[src/rtl/regfile_wb_queue.sv]
// Writeback queue for the 32x32b 1R1W register file.
// Buffers writeback requests in an in-order FIFO, drains one entry per cycle
// onto the register file write port, and offers a forwarding lookup so readers
// see values that are still pending in the queue.
module regfile_wb_queue #(
    parameter int unsigned DEPTH = 4,
    parameter int unsigned AW    = 5,
    parameter int unsigned DW    = 32
) (
    input  logic                     clk,
    input  logic                     rst,
    input  logic                     req_val,
    output logic                     req_rdy,
    input  logic [AW-1:0]            req_addr,
    input  logic [DW-1:0]            req_data,
    input  logic                     rf_hold,
    output logic                     rf_wen,
    output logic [AW-1:0]            rf_waddr,
    output logic [DW-1:0]            rf_wdata,
    input  logic [AW-1:0]            lk_addr,
    output logic                     lk_hit,
    output logic [DW-1:0]            lk_data,
    output logic [$clog2(DEPTH):0]   count
);

    localparam int unsigned PW = $clog2(DEPTH);
    localparam int unsigned CW = PW + 1;
    localparam logic [CW-1:0] FULL = CW'(DEPTH);

    logic [AW-1:0]    addr_q [DEPTH];
    logic [DW-1:0]    data_q [DEPTH];
    logic [DEPTH-1:0] vld_q, vld_d;
    logic [PW-1:0]    head_q, head_d;
    logic [PW-1:0]    tail_q, tail_d;
    logic [CW-1:0]    count_q, count_d;
    logic             enq;
    logic             deq;
    logic [PW-1:0]    lk_idx;

    assign req_rdy  = (count_q != FULL);
    // Writes to x0 complete the handshake but are never stored.
    assign enq      = req_val && req_rdy && (req_addr != '0);
    assign deq      = (count_q != '0) && !rf_hold;
    assign rf_wen   = deq;
    assign rf_waddr = (count_q != '0) ? addr_q[head_q] : '0;
    assign rf_wdata = (count_q != '0) ? data_q[head_q] : '0;
    assign count    = count_q;

    // Next-state for pointers, occupancy and valid bits.
    always_comb begin
        head_d  = head_q;
        tail_d  = tail_q;
        count_d = count_q;
        vld_d   = vld_q;
        if (enq) begin
            vld_d[tail_q] = 1'b1;
            tail_d        = tail_q + PW'(1);
        end
        if (deq) begin
            vld_d[head_q] = 1'b0;
            head_d        = head_q + PW'(1);
        end
        case ({enq, deq})
            2'b10:   count_d = count_q + CW'(1);
            2'b01:   count_d = count_q - CW'(1);
            default: count_d = count_q;
        endcase
    end

    // Control state; reset discards every pending entry at once.
    always_ff @(posedge clk or posedge rst) begin
        if (rst) begin
            head_q  <= '0;
            tail_q  <= '0;
            count_q <= '0;
            vld_q   <= '0;
        end else begin
            head_q  <= head_d;
            tail_q  <= tail_d;
            count_q <= count_d;
            vld_q   <= vld_d;
        end
    end

    // Entry payload storage; qualified by the valid bits, so no reset needed.
    always_ff @(posedge clk) begin
        if (enq) begin
            addr_q[tail_q] <= req_addr;
            data_q[tail_q] <= req_data;
        end
    end

    // Forwarding lookup: walk oldest to youngest from head so the last match
    // (youngest, closest to tail) wins, which stays correct across wrap.
    always_comb begin
        lk_hit  = 1'b0;
        lk_data = '0;
        lk_idx  = '0;
        for (int unsigned i = 0; i < DEPTH; i++) begin
            lk_idx = head_q + PW'(i);
            if ((lk_addr != '0) && vld_q[lk_idx] && (addr_q[lk_idx] == lk_addr)) begin
                lk_hit  = 1'b1;
                lk_data = data_q[lk_idx];
            end
        end
    end

endmodule

[config.mk]
export PLATFORM = asap7
export DESIGN_NAME = regfile_wb_queue
export DESIGN_NICKNAME = d
export VERILOG_FILES = /design/src/rtl/regfile_wb_queue.sv
export SDC_FILE = /design/constraint.sdc
export NUM_CORES = 1
export LEC_CHECK = 0
export BUFFER_PORTS_ARGS = -buffer_cell BUFx3_ASAP7_75t_R
export CORE_UTILIZATION = 61
export CORNER = BC
export DETAILED_ROUTE_END_ITERATION = 10
export PLACE_DENSITY_LB_ADDON = 0.05
export SLEW_MARGIN = 20
export SYNTH_ARGS = -nofsm -noshare
export SYNTH_HDL_FRONTEND = slang
export SYNTH_SLANG_ARGS = --single-unit
export TNS_END_PERCENT = 20
[constraint.sdc]
# times in ps, capacitances in fF
create_clock -name clk -period 400 [get_ports clk]
set_input_delay 60 -clock clk [delete_from_list [all_inputs] [get_ports clk]]
set_output_delay 60 -clock clk [all_outputs]
set_load 2 [all_outputs]
==> flow_summary.yaml, run 1 <==
power_and_ir_drop:
  p_total_mw: 6.29
  max-vdd-ir-drop_v: 0.00874
  p_leak_nw: 128
  p_per_area_nw_per_um2: 32700
clocking:
  htreeDepth: 4
  cts_buffer_depth: 2
  clockRootBuffer: "BUFx4"
  cts_tree: "built"
  cts_sinks: 159
  clk-insertion-delay-late_ps: 64
  hold_buffers: 0
  cts_buffers: 17
  clk_pin_slew_ps: 18
logic_synthesis:
  syn_area_sq_um: 172
  synth.distinct_cells: 42
  synthCells: 1495
  yosysSeqAreaShare_pct: 27.6
  syn_area_per_cell_sq_um: 0.115
  yosys_register_bits: 159
  synthTopCellsByArea: "DFFHQNx1 25%, AO21x1 16%, NOR2x1 10%"
  synth_top_area_share_pct: 25.2
  yosysWarnings: 1
  netlist.top_cell.by_area: "DFFHQNx1"
layout:
  stdcell_area_sq_um: 192
  layout_common_cells: "321 x AO21x1, 195 x NOR2x1, 180 x AND2x2, 148 x DFFHQNx1, 139 x BUFx3"
  diodes: 0
  area_delta_synth_final_pct: 12.0
  layout_commonest_cell: "AO21x1"
  final_nets: 1614
  drive_gt1_share_pct: 35.7
  nFillCells: 1560
sta:
  worst_slack_ps: -34.8
  rsz0062_at_grt: "true"
  relSlewSlack_pct: 45.5
  fmax_mhz: 2300
  tightest_slew_ps: 174
  hold_viol_final: 0
  setup_viol: 33
  finalClockSkew_ps: 4.47
  min_period_over_period_pct: 109
  period_minus_slack_ps: 435
  final_max_slew_viol_count: 0
placed_design:
  placed_area_sq_um: 180
  port_buffers: 120
  dpl.hpwl_um: 2370
  gp_congestion: 0.573
worst_setup_path:
  worst-path-stages: 11
  start_kind: "register"
  crit_path_cell_trace: "BUFx6f -> BUFx16f -> CKINVDCx8 -> BUFx6f -> AO21x1 -> NOR2x1 -> AO21x1 -> AND4x1 -> OA211x2 -> OR3x1 -> BUFx3"
  critPathKind: "reg2out"
  crit_family: "buffers and inverters"
  cp_slowest_cell: "DFFASRHQNx1"
  critPathRequiredTime_ps: 340
  cp-end-kind: "output pin"
  max_stage_delay_ps: 43
  cp_data_arrival_time_ps: 375
  crit_path_max_fanout: 84
  r2r_slack_ps: 118
  crit_buf_inv: 5
  r2r_cells: 7
floorplanning:
  ioPinCount: 121
  floorplan.die.width_um: 18.8
  start_util_pct: 62.2
  dieArea_sq_um: 352
  die_h_um: 18.8
  core_area_sq_um: 276
  rows: 61
grt:
  grt_overflow: 0
  first_global_vias: 12100
  grt_pass1_wl_um: 6030
  grt_usage_pct: 13.4
  grt_max_degree: 85
routing:
  drt_iter0_markers: 300
  dr_total_vias: 13500
  routed_via_density: 7.92
  wl_per_cell_um: 2.27
  drt_pass1_iterations: 4
  drc: 0
  routed_wl_um: 3870
  ant_nets: 0
status:
  outcome: "complete, but fails checks"
  violations: "negative setup slack"
job:
  cap_violations: 0
worst_hold_path:
  hp-class: "in2reg"
  hold_depth: 2
-- metal layers --
metal	vias to the layer above	track usage [%]	part of all wire (%)	wire, um
M1	5277	-	-	-
M2	7268	30.8	36	1410
M3	842	28.6	51	1960
M4	95	3.10	11	432
M5	0	2.34	1.9	72
M6	0	0	0	0
M7	-	0	0	0
-- worst register-to-register path, stage delays in order (launching register included) --
cell and delay [ps]:
DFFASRHQNx1 54, NAND2x1 21, OR2x2 19, AND3x1 39
AND3x2 61, BUFx6f 42, NOR2x1 28, AO21x1 17
-- per-stage QoR --
step / hold slack (ps) / utilization, % / setup WS, ps / cells / TNS (ps)
finish: 6.76 / 69.7 / -34.8 / 1703 / -763
global route: 4.44 / 69.7 / -43.6 / 1703 / -1054
CTS: 6.77 / 69.5 / -19.1 / 1703 / -550
detailed placement: 44.5 / 65.2 / 25.4 / 1644 / 0
global placement: 44.8 / 65.2 / 25.6 / 1644 / 0
floorplan: 41.4 / - / 68.8 / 1505 / 0
-- synth_stat cells (all sizes together) --
cell type  instances
XNOR2             17
OA22               1
AOI22              3
AND3              19
AO32               2
AO211              1
AO21             322
AOI211            36
OA221              1
DFFASRHQN         11
XOR2               4
AOI221             1
OR2                5
BUF              134
AND2             184
OR3               19
NOR2             196
OA21              55
OA33               1
OA211             77
AO221             22
DFFHQN           148
NAND3              1
AND4              34
NAND2             89
OR4                1
NOR3               1
INV               68
AOI21             30
TIEHI              1
OR5                3
AO22               1
OAI21              7
-- state kept, by name, summed over array words and instances (netlist names) --
| signal | flops |
|---|---|
| addr_q | 20 |
| tail_q | 2 |
| count | 3 |
| vld_q | 4 |
| head_q | 2 |
| data_q | 128 |
-- final cells by class --
| cell class | instances | area [sq um] | area share, % |
|---|---|---|---|
| flip-flops and latches | 159 | 47.3 | 24.6 |
| repair buffers | 177 | 19.3 | 10.0 |
| multi-input cells | 1133 | 112 | 58.1 |
| repair inverters | 1 | 0.0437 | 0.0228 |
| inverters | 68 | 3.28 | 1.71 |
| well taps | 122 | 3.56 | 1.85 |
| clock buffers | 20 | 4.16 | 2.16 |
| clock inverters | 12 | 2.41 | 1.25 |
| tie cells | 11 | 0.481 | 0.251 |
-- power by group --
group / switching, mW / leakage [nW] / internal [mW]
logic: 2.06 / 98.2 / 2.18
registers: 0.284 / 24.4 / 1.16
clock network: 0.283 / 5.10 / 0.319
-- worst paths after layout --
path | start | end
min in group asynchronous | rst | count[0]
setup reg to reg | count[0] | data_q[0][10]
hold / removal | req_data[13] | data_q[2][13]
max in group asynchronous | rst | vld_q[2]
hold reg to reg | vld_q[1] | vld_q[1]
setup / recovery | head_q[0] | lk_data[15]
-- kinds of logic (layout without fill, tap and decap cells) --
group	Yosys count	in the layout	share of synthesized area (%)
AO/OA/AOI/OAI	560	560	34.0
XOR/XNOR	21	21	1.99
buffers and inverters	202	278	7.65
flip-flops	159	159	27.6
other	1	11	0.0255
AND/OR/NAND/NOR	552	552	28.7
-- what timing repair did --
item,in CTS,in global routing
setup endpoints to repair,33,40
gates cloned,13,0
setup buffers,14,0
pin swaps,35,7
gates resized for setup,36,7
Power figures use the tool's default switching activity.
==> run 2, diff against run 1 <==
--- a/config.mk
+++ b/config.mk
@@ -9,6 +9,7 @@
 export CORE_UTILIZATION = 61
 export CORNER = BC
 export DETAILED_ROUTE_END_ITERATION = 10
+export MAX_ROUTING_LAYER = M5
 export PLACE_DENSITY_LB_ADDON = 0.05
 export SLEW_MARGIN = 20
 export SYNTH_ARGS = -nofsm -noshare
==> constraint.sdc (replaced) <==
# times in ps, capacitances in fF
create_clock -name clk -period 400 [get_ports clk]
set_input_delay 40 -clock clk [delete_from_list [all_inputs] [get_ports clk]]
set_output_delay 40 -clock clk [all_outputs]
set_load 2 [all_outputs]
==> flow_summary.yaml, run 2 (synthesized netlist as in run 1, its figures left out) <==
status:
  outcome: "complete, but fails checks"
  violations: "negative setup slack"
layout:
  drive_gt1_share_pct: 38.0
  final_nets: 1673
  fin_util_pct: 71.1
  top_regs: "data_q: 128 flops, addr_q: 20 flops, vld_q: 4 flops"
  largest_reg_flops: 128
  instances_no_fill: 1762
  largest_register: "data_q"
  stdcell_area_sq_um: 196
  area_delta_synth_final_pct: 14.3
  layout_common_cells: "322 x AO21x1, 194 x NOR2x1, 179 x AND2x2, 148 x DFFHQNx1, 142 x BUFx3"
  diodes: 0
  layout_commonest_cell: "AO21x1"
worst_setup_path:
  cp_slowest_cell: "OA211x2"
  crit_family: "compound AO/OA/AOI/OAI gates"
  worst-path-stages: 9
  critPathKind: "reg2out"
  cp_data_arrival_time_ps: 376
  max_stage_delay_ps: 66
  critPathRequiredTime_ps: 360
  r2r_cells: 7
  cpMostUsedCell: "BUFx6f"
  crit_buf_inv: 4
  crit_path_max_fanout: 76
  cp-end-kind: "output pin"
  start_kind: "register"
  crit_path_cell_trace: "BUFx6f -> BUFx6f -> BUFx6f -> OA211x2 -> AO21x1 -> AND4x1 -> AO21x1 -> AO221x1 -> BUFx3"
sta:
  period_minus_slack_ps: 416
  hold_viol_final: 0
  min_period_over_period_pct: 104
  rsz0062_at_grt: "true"
  tns_ps: -110
  tightest_slew_ps: 199
  setup_viol: 15
  final_max_slew_viol_count: 0
  relSlewSlack_pct: 37.8
  finalClockSkew_ps: 5.18
  fmax_mhz: 2410
  worst_slack_ps: -15.6
clocking:
  cts_tree: "built"
  cts_buffers: 17
  cts_sinks: 159
  cts_buffer_depth: 2
  htreeDepth: 4
  clk-insertion-delay-late_ps: 64
  clk_pin_slew_ps: 15
  clockRootBuffer: "BUFx4"
grt:
  first_global_vias: 11900
  grt_use_m2_pct: 31.2
  grt_usage_pct: 17.0
  busiest_layer: "M2"
  grt_max_degree: 77
  grt_pass1_wl_um: 5940
  gr-usage-m4_pct: 2.44
  grt_overflow: 0
  use_m3_pct: 27.1
floorplanning:
  die_h_um: 18.8
  ioPinCount: 121
  floorplan.die.width_um: 18.8
  dieArea_sq_um: 352
  start_util_pct: 62.2
  rows: 61
  core_area_sq_um: 276
routing:
  drt_iter0_markers: 384
  routed_wl_um: 4070
  drt_pass1_iterations: 4
  wl_per_cell_um: 2.31
  dr_total_vias: 13800
  ant_nets: 0
  routed_via_density: 7.85
  drc: 0
placed_design:
  dp_cells: 1643
  gp_congestion: 0.637
  dpl.hpwl_um: 2440
  placed_area_sq_um: 179
  dp_slack_ps: 27.6
  port_buffers: 120
worst_hold_path:
  hold_depth: 3
  hp-class: "in2reg"
power_and_ir_drop:
  p_per_area_nw_per_um2: 32400
  p_leak_nw: 130
  max-vdd-ir-drop_v: 0.0106
job:
  cap_violations: 0
run 2: changes by cell type in the layout (fill, tap and decap cells not counted), moves of 3 or more:
cell | before | now
BUFx4 | 3 | 7
BUFx6f | 13 | 22
BUFx4f | 8 | 4
BUFx16f | 5 | 0
BUFx2 | 1 | 54
BUFx3 | 139 | 142
run 2: worst min-delay path, cell delays in order:
cell	delay, ps
BUFx2	11
BUFx3	13
AO21x1	15
run 2: stage by stage:
step | power [mW] | hold slack [ps]
finish | 6.35 | 2.92
global route | 6.55 | 0.151
CTS | 6.20 | 0.0123
detailed placement | 5.48 | 44.1
global placement | 5.45 | 43.8
floorplan | 4.92 | 39.6
run 2: final timing paths:
check / startpoint / endpoint / slack, ps
setup / recovery: head_q[1] / lk_data[17] / -16
hold / removal: req_data[29] / data_q[0][29] / 3
setup reg to reg: count[0] / data_q[0][30] / 101
hold reg to reg: vld_q[1] / vld_q[1] / 46
max in group asynchronous: rst / head_q[0] / 367
min in group asynchronous: rst / count[1] / 14
run 2: what timing repair did:
action,4_1_cts,5_1_grt
gates cloned,2,15
hold endpoints to repair,121,12
setup endpoints to repair,33,33
hold buffers,48,6
pin swaps,5,23
gates resized for setup,26,42
setup buffers,6,11
run 2: area by class of cell:
class | count | area [sq um]
inverters | 68 | 3.06
clock inverters | 10 | 2.23
tie cells | 11 | 0.481
flip-flops and latches | 159 | 47.3
repair buffers | 235 | 22.4
multi-input cells | 1135 | 112
well taps | 122 | 3.56
clock buffers | 22 | 5.03
fillers | 1532 | 79.6
run 2: metal layers:
metal,vias up,wire length (um)
M5,0,74
M4,91,497
M7,-,0
M2,7440,1510
M1,5398,-
M3,909,1990
M6,0,0
run 2: report_power, final:
part           leakage [nW]  switching [mW]  internal (mW)
Sequential             24.4           0.281           1.16
Combinational           100            2.07           2.16
Clock                  5.88           0.282          0.382
